$ cat src/rtl/seq_sign_mul_if.sv
// seq_sign_mul_if: operand/product handshake bundle for seq_sign_mul.
//   N         : operand width in bits (product is 2N bits)
//   in_valid  : producer presents a and b
//   in_ready  : multiplier can accept operands
//   a, b      : two's complement multiplicand / multiplier
//   out_valid : out holds a finished product
//   out_ready : consumer accepts out
//   out       : two's complement product a*b
// Modports: master = producer/consumer side, slave = multiplier side.
interface seq_sign_mul_if #(
  parameter int unsigned N = 8
);
  logic           in_valid;
  logic           in_ready;
  logic [N-1:0]   a;
  logic [N-1:0]   b;
  logic           out_valid;
  logic           out_ready;
  logic [2*N-1:0] out;

  modport master (
    output in_valid, a, b, out_ready,
    input  in_ready, out_valid, out
  );

  modport slave (
    input  in_valid, a, b, out_ready,
    output in_ready, out_valid, out
  );
endinterface

$ cat src/rtl/seq_sign_mul.sv
// seq_sign_mul: iterative radix-2 Booth signed multiplier, one multiplier
// bit per cycle.
//   clk : sole clock, rising edge
//   rst : synchronous active-high reset
//   bus : seq_sign_mul_if.slave (in_valid/in_ready/a/b, out_valid/out_ready/out)
// IDLE accepts operands, BUSY runs N Booth steps, DONE holds the product
// until the consumer takes it. out keeps the last product while IDLE.
// Optional macro SEQ_SIGN_MUL_ZERO_BYPASS_EN: a zero operand finishes with
// out=0 one cycle after accept instead of N.
module seq_sign_mul #(
  parameter int unsigned N = 8
) (
  input logic          clk,
  input logic          rst,
  seq_sign_mul_if.slave bus
);

  localparam int unsigned CW = $clog2(N + 1);

  typedef enum logic [1:0] {
    IDLE,
    BUSY,
    DONE
  } state_t;

  state_t         state_q, state_d;
  logic [N-1:0]   mcand_q, mcand_d;
  logic [N:0]     acc_q,   acc_d;
  logic [N-1:0]   mq_q,    mq_d;
  logic           qm1_q,   qm1_d;
  logic [CW-1:0]  cnt_q,   cnt_d;
  logic [2*N-1:0] out_q,   out_d;

  // Booth step datapath
  logic [N:0]     mcand_ext;
  logic [N:0]     sum;
  logic [N:0]     acc_sh;
  logic [N-1:0]   mq_sh;

  assign bus.in_ready  = (state_q == IDLE);
  assign bus.out_valid = (state_q == DONE);
  assign bus.out       = out_q;

  always_comb begin
    mcand_ext = {mcand_q[N-1], mcand_q};
    sum       = acc_q;
    case ({mq_q[0], qm1_q})
      2'b01:   sum = acc_q + mcand_ext;
      2'b10:   sum = acc_q - mcand_ext;
      default: sum = acc_q;
    endcase
    // Arithmetic right shift of the {acc, multiplier} pair
    acc_sh = {sum[N], sum[N:1]};
    mq_sh  = {sum[0], mq_q[N-1:1]};
  end

  always_comb begin
    state_d = state_q;
    mcand_d = mcand_q;
    acc_d   = acc_q;
    mq_d    = mq_q;
    qm1_d   = qm1_q;
    cnt_d   = cnt_q;
    out_d   = out_q;

    case (state_q)
      IDLE: begin
        if (bus.in_valid) begin
          mcand_d = bus.a;
          mq_d    = bus.b;
          acc_d   = '0;
          qm1_d   = 1'b0;
          cnt_d   = CW'(N);
          state_d = BUSY;
`ifdef SEQ_SIGN_MUL_ZERO_BYPASS_EN
          // Zero operand: a single step on all-zero operands yields out=0,
          // so out_valid rises one edge after accept.
          if ((bus.a == '0) || (bus.b == '0)) begin
            mcand_d = '0;
            mq_d    = '0;
            cnt_d   = CW'(1);
          end
`endif
        end
      end

      BUSY: begin
        acc_d = acc_sh;
        mq_d  = mq_sh;
        qm1_d = mq_q[0];
        cnt_d = cnt_q - CW'(1);
        if (cnt_q == CW'(1)) begin
          // Exact product fits in 2N bits; acc MSB is only a guard bit.
          out_d   = {acc_sh[N-1:0], mq_sh};
          state_d = DONE;
        end
      end

      DONE: begin
        if (bus.out_ready) begin
          state_d = IDLE;
        end
      end

      default: state_d = IDLE;
    endcase
  end

  always_ff @(posedge clk) begin
    if (rst) begin
      state_q <= IDLE;
      mcand_q <= '0;
      acc_q   <= '0;
      mq_q    <= '0;
      qm1_q   <= 1'b0;
      cnt_q   <= '0;
      out_q   <= '0;
    end else begin
      state_q <= state_d;
      mcand_q <= mcand_d;
      acc_q   <= acc_d;
      mq_q    <= mq_d;
      qm1_q   <= qm1_d;
      cnt_q   <= cnt_d;
      out_q   <= out_d;
    end
  end

endmodule

$ cat src/flat_wrapper.sv
// flat-port wrapper written by rule: the top's interface ports become plain ports
module seq_sign_mul_flat 
#(
  parameter int unsigned N = 8
)
  (clk, rst, bus_in_valid, bus_a, bus_b, bus_out_ready, bus_in_ready, bus_out_valid, bus_out);
  seq_sign_mul_if #(.N(N)) bus_i ();
  input logic clk;
  input logic rst;
  input wire logic [$bits(bus_i.in_valid)-1:0] bus_in_valid;
  input wire logic [$bits(bus_i.a)-1:0] bus_a;
  input wire logic [$bits(bus_i.b)-1:0] bus_b;
  input wire logic [$bits(bus_i.out_ready)-1:0] bus_out_ready;
  output wire logic [$bits(bus_i.in_ready)-1:0] bus_in_ready;
  output wire logic [$bits(bus_i.out_valid)-1:0] bus_out_valid;
  output wire logic [$bits(bus_i.out)-1:0] bus_out;
  assign bus_i.in_valid = bus_in_valid;
  assign bus_i.a = bus_a;
  assign bus_i.b = bus_b;
  assign bus_i.out_ready = bus_out_ready;
  assign bus_in_ready = bus_i.in_ready;
  assign bus_out_valid = bus_i.out_valid;
  assign bus_out = bus_i.out;
  seq_sign_mul #(.N(N)) u_core (.clk(clk), .rst(rst), .bus(bus_i));
endmodule
$ cat config.mk
export PLATFORM = asap7
export DESIGN_NAME = seq_sign_mul_flat
export DESIGN_NICKNAME = d
export VERILOG_FILES = /design/src/rtl/seq_sign_mul_if.sv /design/src/rtl/seq_sign_mul.sv /design/src/flat_wrapper.sv
export SDC_FILE = /design/constraint.sdc
export NUM_CORES = 1
export LEC_CHECK = 0
export BUFFER_PORTS_ARGS = -buffer_cell BUFx2_ASAP7_75t_R
export CAP_MARGIN = 20
export CORE_MARGIN = 3
export CORE_UTILIZATION = 55
export CORNER = TC
export CTS_BUF_LIST = BUFx8_ASAP7_75t_R
export DETAILED_ROUTE_END_ITERATION = 6
export PLACE_DENSITY_LB_ADDON = 0.2
export SYNTH_ARGS = -nofsm -noshare
export SYNTH_HDL_FRONTEND = slang
export SYNTH_SLANG_ARGS = --single-unit
$ cat constraint.sdc
# times in ps, capacitances in fF
create_clock -name clk -period 430 [get_ports clk]
set_clock_uncertainty 15 [all_clocks]
set_input_delay 86 -clock clk [delete_from_list [all_inputs] [get_ports clk]]
set_output_delay 86 -clock clk [all_outputs]
set_load 5 [all_outputs]
==> results.md, run 1 <==
* FP Rows at 31
* Clk root buf: BUFx8
* First-pass DRT Iterations at 4
* Hold depth at 3
* Most frequent cell after synthesis: DFFHQNx1
* CP Capture Type: flip-flop
* CORE AREA at 73.7 sq um
* Placed cell area at 46.4 sq um
* Pin count of the biggest net entering global routing at 23
* Die span in x at 14.8 microns
* Max incr delay on CP at 69 ps
* Die ar. at 220 sq um
* Share of total power in combinational logic at 36.7%
* Crit-path slowest cell: DFFHQNx1
* #FFs+latches synth at 47
* DRT Wirelength at 904 microns
* Drt wl/cell at 2.08 microns
* Post-Synthesis Cells at 340
* Placed Instances at 426
* Routability Congestion at 0.540
* CTS Sinks at 47
* Share of layout cells above drive strength 1 at 38.3%
* Grt total ovfl at 0
* Skew-Pair Late Insertion Delay at 50 ps
* Seq pwr share at 38.8%
* R2R Path End: u_core.acc_q[6]$_SDFFE_PP0P_
* Seq/Total Area, Yosys at 31.9%
* Hold Crit Class: input port to flip-flop
* Port bufs at 37
* Critical-path cell list: AO21x1 -> XNOR2x2 -> FAx1 -> FAx1 -> AO22x2 -> AND2x2 -> OA211x2 -> OR3x2 -> AND4x1 -> OR3x1
* Max Slew Vio Count at 0
* Synth warn at 1
* Kind of critical path: flip-flop to flip-flop
* H-tree depth at 2
* Avg Cell Area, Syn at 0.126 sq um
* Worst R2R Setup Slack at 18 ps
* TritonCTS buffer count at 5
* DRC at 0
* Hold_sp: bus_b[5]
* Rel. slew slack at 70.2%
* Pwr Density at 8270 mW/mm^2
* Sw Ratio at 33.6%
* Chip height at 14.8 microns
* TritonCTS clock tree: built
* Reg2Reg Launch Point: u_core.mcand_q[0]$_SDFFE_PP0P_
* Fillers at 406
* N_diodes at 0
* Number of global-route vias before repair at 2,972
* Status: finished, final reports clean
* # nets final at 394
* Initial Utilization at 58.3%
* Maximum vdd ir drop at 2650 uV
* Post-synth top area cell: DFFHQNx1
* Overall Global Routing Usage at 4.91%
* Commonest cells post-synth: 47 x DFFHQNx1, 43 x INVx1, 24 x AO21x1, 24 x OA211x2
* Peak Freq at 2430 MHz
* Max Cap Viol at 0
* Io pins at 38
* Post-route design area at 47.7 sq um
* DRT iter0 DRCs at 131
* Top cell type's share of synthesized area at 31.9%
* Hold Path End: u_core.mq_q[5]$_SDFFE_PP0P_
* P_int at 0.262 mW
* Hpwl dp at 710 microns
* Vias at 3,194
* Syn Nets at 362
* Leak Pwr at 41.6 nW
* Top FF cell, synth: DFFHQNx1
* First-pass GRT wire length at 1460 microns
* RSZ-0062 raised after global routing: true
* FFs w/ async S/R, synth at 0%
* Clk pwr share at 24.6%
* Worst setup SP type: flip-flop
* Worst Tran Pin Value at 95.5 ps
* Clk slew on worst S/H paths at 20 ps
* Mapped Area at 42.9 sq um
* Tmin final at 412 ps
* Final worst-path cycle share at 95.7%
* Fin cells at 435
* Clock Tree Buf Depth at 2
* Worst EP required at 460 ps
* Post-route ant nets at 0
* DR vias/cell at 7.34
* Area contributors post-synth: DFFHQNx1 32%, OA211x2 6.5%, AO21x1 4.9%
* Max FO, Critical Path at 5
* Post-synth cell types at 36
* P_sw at 0.133 mW
* Area Overhead vs Synth at 11.2%
* WP data arrival at 441 ps
* Final setup violating endpoints at 0
* Most frequent CP cell: FAx1
* Worst-case reg-to-reg path depth at 10
* Final Hold Fails at 0
[layer usage]
layer	routed length [microns]	GRT usage, %
M5	40	1.74
M7	0	0
M2	332	10.6
M6	0	0
M4	106	2.39
M3	423	9.18
[kinds of logic after synthesis]
logic type	after synthesis	share of synthesized area, %
compound gates	119	32.7
simple gates	86	18.6
buf+inv	66	8.73
flops	47	31.9
xor+xnor	15	5.60
fa+ha+maj	7	2.48
[sequential cells by signal, summed over array words and instances, names as in the netlist]
| register | flops |
|---|---|
| u_core.bus.out | 16 |
| u_core.acc_q | 8 |
| u_core.mcand_q | 8 |
| u_core.mq_q | 8 |
| u_core.cnt_q | 4 |
| u_core.state_q | 2 |
| u_core.qm1_q | 1 |
[layout by cell type (no fill, tap or decap), drive strengths merged]
cell	count
AND2	20
AND3	6
AND4	5
AND5	2
AO21	26
AO22	2
AO221	11
AO32	7
AO33	1
AOI21	17
AOI211	2
AOI22	1
BUF	52
DFFHQN	47
FA	2
INV	47
MAJ	5
NAND2	20
NAND3	3
NOR2	6
NOR3	1
OA21	7
OA211	24
OA222	1
OA33	2
OAI21	6
OAI22	12
OR2	6
OR3	17
XNOR2	9
XOR2	6
[through the flow]
stage               hold slack [ps]  util, %  power, mW  worst slack, ps  setup TNS, ps
detailed placement             49.1     63.0      0.302             21.0              0
global placement               48.1     63.0      0.301             25.7              0
floorplan                      46.3        -      0.285            -19.3          -64.7
finish                         44.7     64.8      0.395             18.4              0
CTS                            45.0     64.7      0.396             16.8              0
global route                   44.4     64.8      0.407          -0.0152        -0.0152
[critical path, delay by kind of cell, from the launching register on]
family,cells,cell delay [ps]
flops,1,69
simple gates,4,110
xor+xnor,1,37
fa+ha+maj,2,80
compound gates,3,95
[power groups by stage]
stage	Sequential [mW]	Clock, mW	Combinational [mW]
2_1_floorplan	0.156	0	0.129
3_3_place_gp	0.158	0	0.143
3_5_place_dp	0.158	0	0.144
4_1_cts	0.153	0.0982	0.144
5_1_grt	0.154	0.102	0.152
6_report	0.153	0.0971	0.145
[worst max path at each step]
| stage | to | cells after the start | slack (ps) | start |
|---|---|---|---|---|
| 2_1_floorplan | u_core.acc_q[6]$_SDFFE_PP0P_ | 12 | -19 | u_core.mq_q[0]$_SDFFE_PP0P_ |
| 3_3_place_gp | u_core.bus.out[14]$_SDFFE_PP0P_ | 10 | 26 | u_core.mcand_q[0]$_SDFFE_PP0P_ |
| 3_5_place_dp | u_core.acc_q[6]$_SDFFE_PP0P_ | 10 | 21 | u_core.mcand_q[0]$_SDFFE_PP0P_ |
| 4_1_cts | u_core.acc_q[6]$_SDFFE_PP0P_ | 10 | 17 | u_core.mcand_q[0]$_SDFFE_PP0P_ |
| 5_1_grt | u_core.acc_q[6]$_SDFFE_PP0P_ | 11 | -0.02 | u_core.mq_q[0]$_SDFFE_PP0P_ |
| 6_report | u_core.acc_q[6]$_SDFFE_PP0P_ | 10 | 18 | u_core.mcand_q[0]$_SDFFE_PP0P_ |
[area by class of cell]
type / instances / area [sq um] / share of cell area (%)
multi-input combinational: 227 / 25.5 / 53.4
sequential: 47 / 13.7 / 28.7
timing repair buffer: 46 / 3.48 / 7.30
inverter: 45 / 2.01 / 4.21
tap: 62 / 1.81 / 3.79
clock buffer: 6 / 1.05 / 2.20
clock inverter: 2 / 0.190 / 0.397
[what timing repair did]
action	in CTS	in global routing
setup buffers	0	1
resized for setup	0	2
setup endpoints to repair	0	2
hold buffers	0	0
(Power assumes the default switching activity.)
==> run 2: changes to the inputs <==
--- a/config.mk
+++ b/config.mk
@@ -7,10 +7,12 @@
 export LEC_CHECK = 0
 export BUFFER_PORTS_ARGS = -buffer_cell BUFx2_ASAP7_75t_R
 export CAP_MARGIN = 20
+export CORE_ASPECT_RATIO = 1.2
 export CORE_MARGIN = 3
 export CORE_UTILIZATION = 55
 export CORNER = TC
 export CTS_BUF_LIST = BUFx8_ASAP7_75t_R
+export CTS_CLUSTER_SIZE = 40
 export DETAILED_ROUTE_END_ITERATION = 6
 export PLACE_DENSITY_LB_ADDON = 0.2
 export SYNTH_ARGS = -nofsm -noshare
==> run 2 against run 1 <==
Design area increased by 0.70%. Maximum frequency shrank 2.0%. Non-clock buffer count unchanged. Critical path depth stayed put. Via count increased by 0.53%. Total power down 0.36%. Combinational power barely moved. Clock power fell by 1%. Global-route usage is 0.058 points lower. Sequential share of layout area is 0.20 points lower. First-iteration DRC count decreased by 24%. Worst setup slack lost 8.4 ps. Critical endpoint unchanged.
==> results.md, run 2 (synthesis results as in run 1) <==
* Pin count of the biggest net entering global routing at 22 (-4.3%)
* Wire length on M4 at 108 microns (+1.9%)
* Post-route design area at 48.1 sq um (+0.70%)
* Grt total ovfl at 0 (unchanged)
* Post-CTS resize count at 0 (unchanged)
* Max Cap Viol at 0 (unchanged)
* Largest register FFs at 16 (unchanged)
* Critical-path cell list: AO21x1 -> XNOR2x2 -> FAx1 -> FAx1 -> AO22x1 -> AND2x2 -> OA211x2 -> OR3x2 -> AND4x1 -> OR3x1
* Pwr Total at 0.394 mW (-0.36%)
* Final setup violating endpoints at 0 (unchanged)
* Placed cell area at 46.7 sq um (+0.57%)
* Leak Pwr at 41.4 nW (-0.39%)
* Status: finished, final reports clean
* Port bufs at 37 (unchanged)
* Clk root buf: BUFx8
* FP Rows at 34 (+9.7%)
* # nets final at 394 (unchanged)
* Initial Utilization at 58.5% (+0.24 points)
* WP data arrival at 449 ps (+8 ps)
* Number of global-route vias before repair at 2,907 (-2.2%)
* Final worst-path cycle share at 97.7% (+2.0 points)
* Io pins at 38 (unchanged)
* Crit-path slowest cell: DFFHQNx1
* Chip height at 15.7 microns (+5.7%)
* H-tree depth at 2 (unchanged)
* Rel. slew slack at 70.8% (+0.68 points)
* Post-route ant nets at 0 (unchanged)
* Worst Tran Pin Value at 93.3 ps (-2.19 ps)
* Max incr delay on CP at 71 ps (+3 ps)
* Area Overhead vs Synth at 12.0%
* RSZ-0062 raised after global routing: false
* Most frequent CP cell: FAx1
* Clk slew on worst S/H paths at 19 ps (about the same)
* Overall Global Routing Usage at 4.85% (-0.058 points)
* Drt wl/cell at 2.05 microns (-1.5%)
* Hpwl dp at 704 microns (-0.86%)
* Worst setup SP type: flip-flop
* TritonCTS clock tree: built
* Seq pwr share at 38.9% (about the same)
* M2 wire length at 315 microns (-5.1%)
* Worst setup margin at 10.0 ps (-8.43 ps)
* Setup TNS at 0 ps (unchanged)
* First-pass DRT Iterations at 4 (unchanged)
* Leading cell types in the layout, fill and taps excluded: 47 x DFFHQNx1, 43 x INVx1, 37 x BUFx2
* Routability Congestion at 0.563 (+4.3%)
* P_sw at 0.132 mW (-0.56%)
* Max FO, Critical Path at 6 (+1)
* Number of setup buffers added after CTS at 0 (unchanged)
* WL M3 at 442 microns (+4.5%)
* Die ar. at 221 sq um (+0.20%)
* Vias at 3,211 (+0.53%)
* P_int at 0.262 mW (-0.26%)
* Clock Tree Buf Depth at 2 (unchanged)
* Worst EP required at 459 ps (about the same)
* Skew-Pair Late Insertion Delay at 50 ps (about the same)
* TritonCTS buffer count at 5 (unchanged)
* N_diodes at 0 (unchanged)
* DRC at 0 (unchanged)
* Kind of critical path: flip-flop to flip-flop
* Final Hold Fails at 0 (unchanged)
* Die span in x at 14.1 microns (-5.2%)
* Clk pwr share at 24.3% (-0.3 points)
* CORE AREA at 73.4 sq um (-0.42%)
* Sw Ratio at 33.5% (-0.068 points)
* DR vias/cell at 7.28 (-0.84%)
* Maximum vdd ir drop at 2480 uV (-6.4%)
* DRT iter0 DRCs at 100 (-24%)
* CP Capture Type: flip-flop
* Share of layout cells above drive strength 1 at 37.8% (-0.54 points)
* Max Slew Vio Count at 0 (unchanged)
* Fillers at 406 (unchanged)
* Share of total power in combinational logic at 36.7% (about the same)
* CTS Sinks at 47 (unchanged)
* Hold Crit Class: input port to flip-flop
* First-pass GRT wire length at 1410 microns (-3.2%)
* Setup WS pre-CTS at 16.9 ps (-4.07 ps)
* DRT Wirelength at 903 microns (-0.11%)
* Peak Freq at 2380 MHz (-2.0%)
* Most common cell after layout, fill and taps aside: DFFHQNx1
* Pwr Density at 8180 mW/mm^2 (-1.1%)
* Tmin final at 420 ps (+8.43 ps)
* Cts hold-fix bufs at 0 (unchanged)
run 2: cell type report:
type / count / area (sq um) / area share, %
Multi-Input combinational cell: 227 / 25.5 / 53.0
Clock inverter: 2 / 0.379 / 0.788
Sequential cell: 47 / 13.7 / 28.5
Clock buffer: 6 / 1.05 / 2.18
Inverter: 45 / 2.00 / 4.15
Tap cell: 68 / 1.98 / 4.12
Timing Repair Buffer: 46 / 3.48 / 7.25
run 2: worst paths after layout:
kind,start,endpoint,slack (ps),cells past startpoint
max,u_core.mcand_q[0]$_SDFFE_PP0P_,u_core.acc_q[6]$_SDFFE_PP0P_,10,10
min,bus_b[2],u_core.mq_q[2]$_SDFFE_PP0P_,45,3
max reg2reg,u_core.mcand_q[0]$_SDFFE_PP0P_,u_core.acc_q[6]$_SDFFE_PP0P_,10,10
min reg2reg,u_core.bus.out[13]$_SDFFE_PP0P_,u_core.bus.out[13]$_SDFFE_PP0P_,48,2
run 2: worst max-delay path, delay by kind of cell, from the launching register on:
family	cells	cell delay, ps
and+or+nand+nor	4	114
AOI/OAI and AO/OA	3	97
adders and majority gates	2	78
DFF	1	71
xor gates and xnor gates	1	38
run 2: per-layer routing:
metal / track usage, % / part of all wire, % / vias to the layer above
M4: 2.34 / 12 / 31
M6: 0 / 0 / 0
M5: 1.44 / 4.1 / 0
M7: 0 / 0 / -
M2: 10.1 / 35 / 1709
M3: 9.70 / 49 / 202
M1: - / - / 1269
run 2: through the flow:
stage	instances	hold WS, ps	utilization, %
floorplan	340	46.3	-
CTS	441	45.3	65.5
global placement	433	48.2	63.6
finish	441	44.8	65.5
detailed placement	433	48.3	63.6
global route	441	43.2	65.5
run 2: power groups by stage:
stage	sequential, mW	clock, mW	combinational [mW]
6_report	0.153	0.0958	0.145
5_1_grt	0.154	0.100	0.151
4_1_cts	0.153	0.0956	0.144
3_5_place_dp	0.158	0	0.144
3_3_place_gp	0.158	0	0.143
2_1_floorplan	0.156	0	0.129
==> run 3: changes to the inputs <==
--- a/config.mk
+++ b/config.mk
@@ -5,6 +5,7 @@
 export SDC_FILE = /design/constraint.sdc
 export NUM_CORES = 1
 export LEC_CHECK = 0
+export ABC_AREA = 1
 export BUFFER_PORTS_ARGS = -buffer_cell BUFx2_ASAP7_75t_R
 export CAP_MARGIN = 20
 export CORE_ASPECT_RATIO = 1.2
==> run 3 against run 2 <==
Sequential share of layout area down 1.4 points. Design area up 5.3%. Via count down 2.5%. Sequential cell count unchanged. Clock power down 3.7%. Synthesized cell count up 15%. Total power up 0.50%. Final cell count up 12%. Worst setup slack better by 4.9 ps. Wire length down 8.3%.
==> results.md, run 3 <==
* DRT Wirelength at 828 microns (-8.3%)
* Placed cell area at 49.0 sq um (+5.1%)
* Multi-input gate area at 26.9 sq um (+5.5%)
* First-pass DRT Iterations at 4 (unchanged)
* R2R Path End: u_core.acc_q[3]$_SDFFE_PP0P_
* Post-synthesis xor/xnor area fraction at 3.54% (-2.1 points)
* Tmin final at 415 ps (-4.87 ps)
* Pin count of the biggest net entering global routing at 37 (+68%)
* WL M3 at 400 microns (-9.5%)
* Setup TNS at 0 ps (unchanged)
* Top FF cell, synth: DFFHQNx1
* Crit-path slowest cell: DFFHQNx1
* Status: finished, final reports clean
* Post-synth top area cell: DFFHQNx1
* Initial Utilization at 58.3% (-0.18 points)
* Die ar. at 228 sq um (+3.2%)
* Area Overhead vs Synth at 11.9% (about the same)
* Area contributors post-synth: DFFHQNx1 30%, OA21x2 10%, AOI21x1 8.0%
* Top cell type's share of synthesized area at 30.3% (-1.6 points)
* Reg2Reg Launch Point: u_core.mq_q[0]$_SDFFE_PP0P_
* RSZ-0062 raised after global routing: false
* Seq/Total Area, Yosys at 30.3% (-1.6 points)
* Most frequent CP cell: XOR2x2
* Final Hold Fails at 0 (unchanged)
* Avg Cell Area, Syn at 0.116 sq um (-8.3%)
* Skew-Pair Late Insertion Delay at 50 ps (about the same)
* Worst-case reg-to-reg path depth at 12 (+2)
* TritonCTS clock tree: built
* Post-synthesis adder-cell area fraction at 1.19% (-1.3 points)
* Io pins at 38 (unchanged)
* First-pass GRT wire length at 1380 microns (-2.0%)
* Wire length on M4 at 64 microns (-41%)
* Die span in x at 14.3 microns (+1.5%)
* WP data arrival at 446 ps (-3 ps)
* Mapped Area at 45.3 sq um (+5.4%)
* Post-synth cell types at 27 (-25%)
* Hpwl dp at 678 microns (-3.8%)
* # nets final at 446 (+13%)
* CORE AREA at 77.6 sq um (+5.7%)
* Hold Crit Class: input port to flip-flop
* Pwr Density at 7810 mW/mm^2 (-4.6%)
* Max Cap Viol at 0 (unchanged)
* Largest register FFs at 16 (unchanged)
* Hold Path End: u_core.mcand_q[6]$_SDFFE_PP0P_
* FP Rows at 35 (+2.9%)
* Final setup violating endpoints at 0 (unchanged)
* DRC at 0 (unchanged)
* Port bufs at 37 (unchanged)
* Post-route ant nets at 0 (unchanged)
* Leading cell types in the layout, fill and taps excluded: 73 x INVx1, 47 x DFFHQNx1, 45 x OA21x2
* Chip height at 15.9 microns (+1.6%)
* Clock Tree Buf Depth at 2 (unchanged)
* Routability Congestion at 0.564 (+0.25%)
* Kind of critical path: flip-flop to flip-flop
* Final worst-path cycle share at 96.5% (-1.1 points)
* N_diodes at 0 (unchanged)
* Worst EP required at 461 ps (+2 ps)
* Core Util, Final at 65.3% (-0.26 points)
* Hold_sp: bus_a[6]
* Commonest cells post-synth: 73 x INVx1, 47 x DFFHQNx1, 45 x OA21x2
* Vias at 3,132 (-2.5%)
* CP Capture Type: flip-flop
* Max FO, Critical Path at 12 (+6)
* Share of layout cells above drive strength 1 at 32.7% (-5.1 points)
* Fillers at 463 (+14%)
* Drt wl/cell at 1.67 microns (-18%)
* Hold depth at 2 (-1)
* DR vias/cell at 6.33 (-13%)
* Grt total ovfl at 0 (unchanged)
* Complex-gate fraction of the synthesized area at 31.2% (-1.5 points)
* #FFs+latches synth at 47 (unchanged)
* Synth warn at 1 (unchanged)
* Clk slew on worst S/H paths at 20 ps (about the same)
* Peak Freq at 2410 MHz (+1.2%)
* Syn Nets at 413 (+14%)
* Most common cell after layout, fill and taps aside: INVx1
* Overall Global Routing Usage at 4.52% (-0.33 points)
* Clk root buf: BUFx8
* Worst Tran Pin Value at 107 ps (+13.6 ps)
* Rel. slew slack at 66.6% (-4.3 points)
* M2 wire length at 321 microns (+1.9%)
* H-tree depth at 2 (unchanged)
* Cts hold-fix bufs at 0 (unchanged)
* Worst setup SP type: flip-flop
* TritonCTS buffer count at 5 (unchanged)
* CTS Sinks at 47 (unchanged)
* Leak Pwr at 44.0 nW (+6.4%)
* Number of global-route vias before repair at 2,989 (+2.8%)
* Largest family of logic cells by synthesized area: compound AO/OA/AOI/OAI gates
* Max Slew Vio Count at 0 (unchanged)
* Register Area at 13.7 sq um (unchanged)
* Pwr Total at 0.396 mW (+0.50%)
* Worst R2R Setup Slack at 15 ps (+5 ps)
* Critical-path cell list: INVx1 -> NAND2x2 -> BUFx4f -> OAI21x1 -> XOR2x2 -> XOR2x2 -> INVx4 -> XOR2x2 -> OA21x2 -> NOR2x1 -> AO21x1 -> AND2x2
* Most frequent cell after synthesis: INVx1
* Post-route design area at 50.6 sq um (+5.3%)
* DRT iter0 DRCs at 61 (-39%)
* Maximum vdd ir drop at 2130 uV (-14%)
* Post-Synthesis Cells at 391 (+15%)
* FFs w/ async S/R, synth at 0% (unchanged)
* Post-synthesis simple-gate area fraction at 23.3% (+4.7 points)
* Max incr delay on CP at 64 ps (-7 ps)
[run 3: changes by cell type in the layout (fill, tap and decap cells not counted), sizes merged, moves of 6 or more]
cell / delta
INV: +30
OA211: -16
NAND2: +17
OR2: -6
NOR2: +22
OAI22: -12
OAI21: +14
OA21: +38
AOI21: +14
AO221: -11
OR3: -16
XNOR2: -8
NAND3: +8
[run 3: layout make-up]
class | count | share of cell area, %
multi-input cells | 252 | 53.1
repair buffers | 44 | 6.59
clock inverters | 3 | 0.979
clock buffers | 5 | 1.73
well taps | 70 | 4.03
inverters | 74 | 6.48
flip-flops and latches | 47 | 27.1
[run 3: layer usage]
| layer | vias to the layer above | part of all wire [%] | track usage (%) |
|---|---|---|---|
| M7 | - | 0 | 0 |
| M6 | 0 | 0 | 0 |
| M5 | 0 | 5.0 | 1.64 |
| M4 | 29 | 7.7 | 1.58 |
| M3 | 118 | 48 | 9.12 |
| M2 | 1670 | 39 | 9.53 |
| M1 | 1315 | - | - |
[run 3: repair_timing]
item,CTS,global route
resized for setup,0,3
endpoints found under the setup margin,0,13
setup buffers,0,1
[run 3: logic make-up (layout without fill, tap and decap cells)]
family | after synthesis | after routing
simple gates | 106 | 106
compound gates | 133 | 133
flops | 47 | 47
buf+inv | 92 | 126
xor+xnor | 10 | 10
fa+ha+maj | 3 | 3
[run 3: critical path: cells and delay by family (launching register included)]
kind	cells	cell delay, ps
xor+xnor	3	124
simple gates	3	47
flops	1	64
buf+inv	3	72
compound gates	3	85
[run 3: where the power goes]
part           switching, mW  internal [mW]  total (mW)
Sequential           0.00834          0.142       0.151
Combinational         0.0894         0.0632       0.153
Clock                 0.0483         0.0439      0.0923
[run 3: through the flow]
stage	cells	setup WS (ps)	hold WS [ps]
2_1_floorplan	391	2.05	49.3
3_3_place_gp	486	12.0	51.4
3_5_place_dp	486	7.01	51.3
4_1_cts	494	5.33	43.1
5_1_grt	495	0.0304	41.1
6_report	495	14.9	42.9
[run 3: worst max-delay path by stage]
| stage | from | slack, ps | endpoint | cells past startpoint |
|---|---|---|---|---|
| after floorplan | u_core.mq_q[0]$_SDFFE_PP0P_ | 2 | u_core.acc_q[5]$_SDFFE_PP0P_ | 16 |
| after global placement | u_core.mq_q[0]$_SDFFE_PP0P_ | 12 | u_core.acc_q[3]$_SDFFE_PP0P_ | 12 |
| after detailed placement | u_core.mq_q[0]$_SDFFE_PP0P_ | 7 | u_core.acc_q[3]$_SDFFE_PP0P_ | 12 |
| after CTS | u_core.mq_q[0]$_SDFFE_PP0P_ | 5 | u_core.acc_q[3]$_SDFFE_PP0P_ | 12 |
| after global routing | u_core.mq_q[0]$_SDFFE_PP0P_ | 0.03 | u_core.acc_q[3]$_SDFFE_PP0P_ | 15 |
| final | u_core.mq_q[0]$_SDFFE_PP0P_ | 15 | u_core.acc_q[3]$_SDFFE_PP0P_ | 12 |
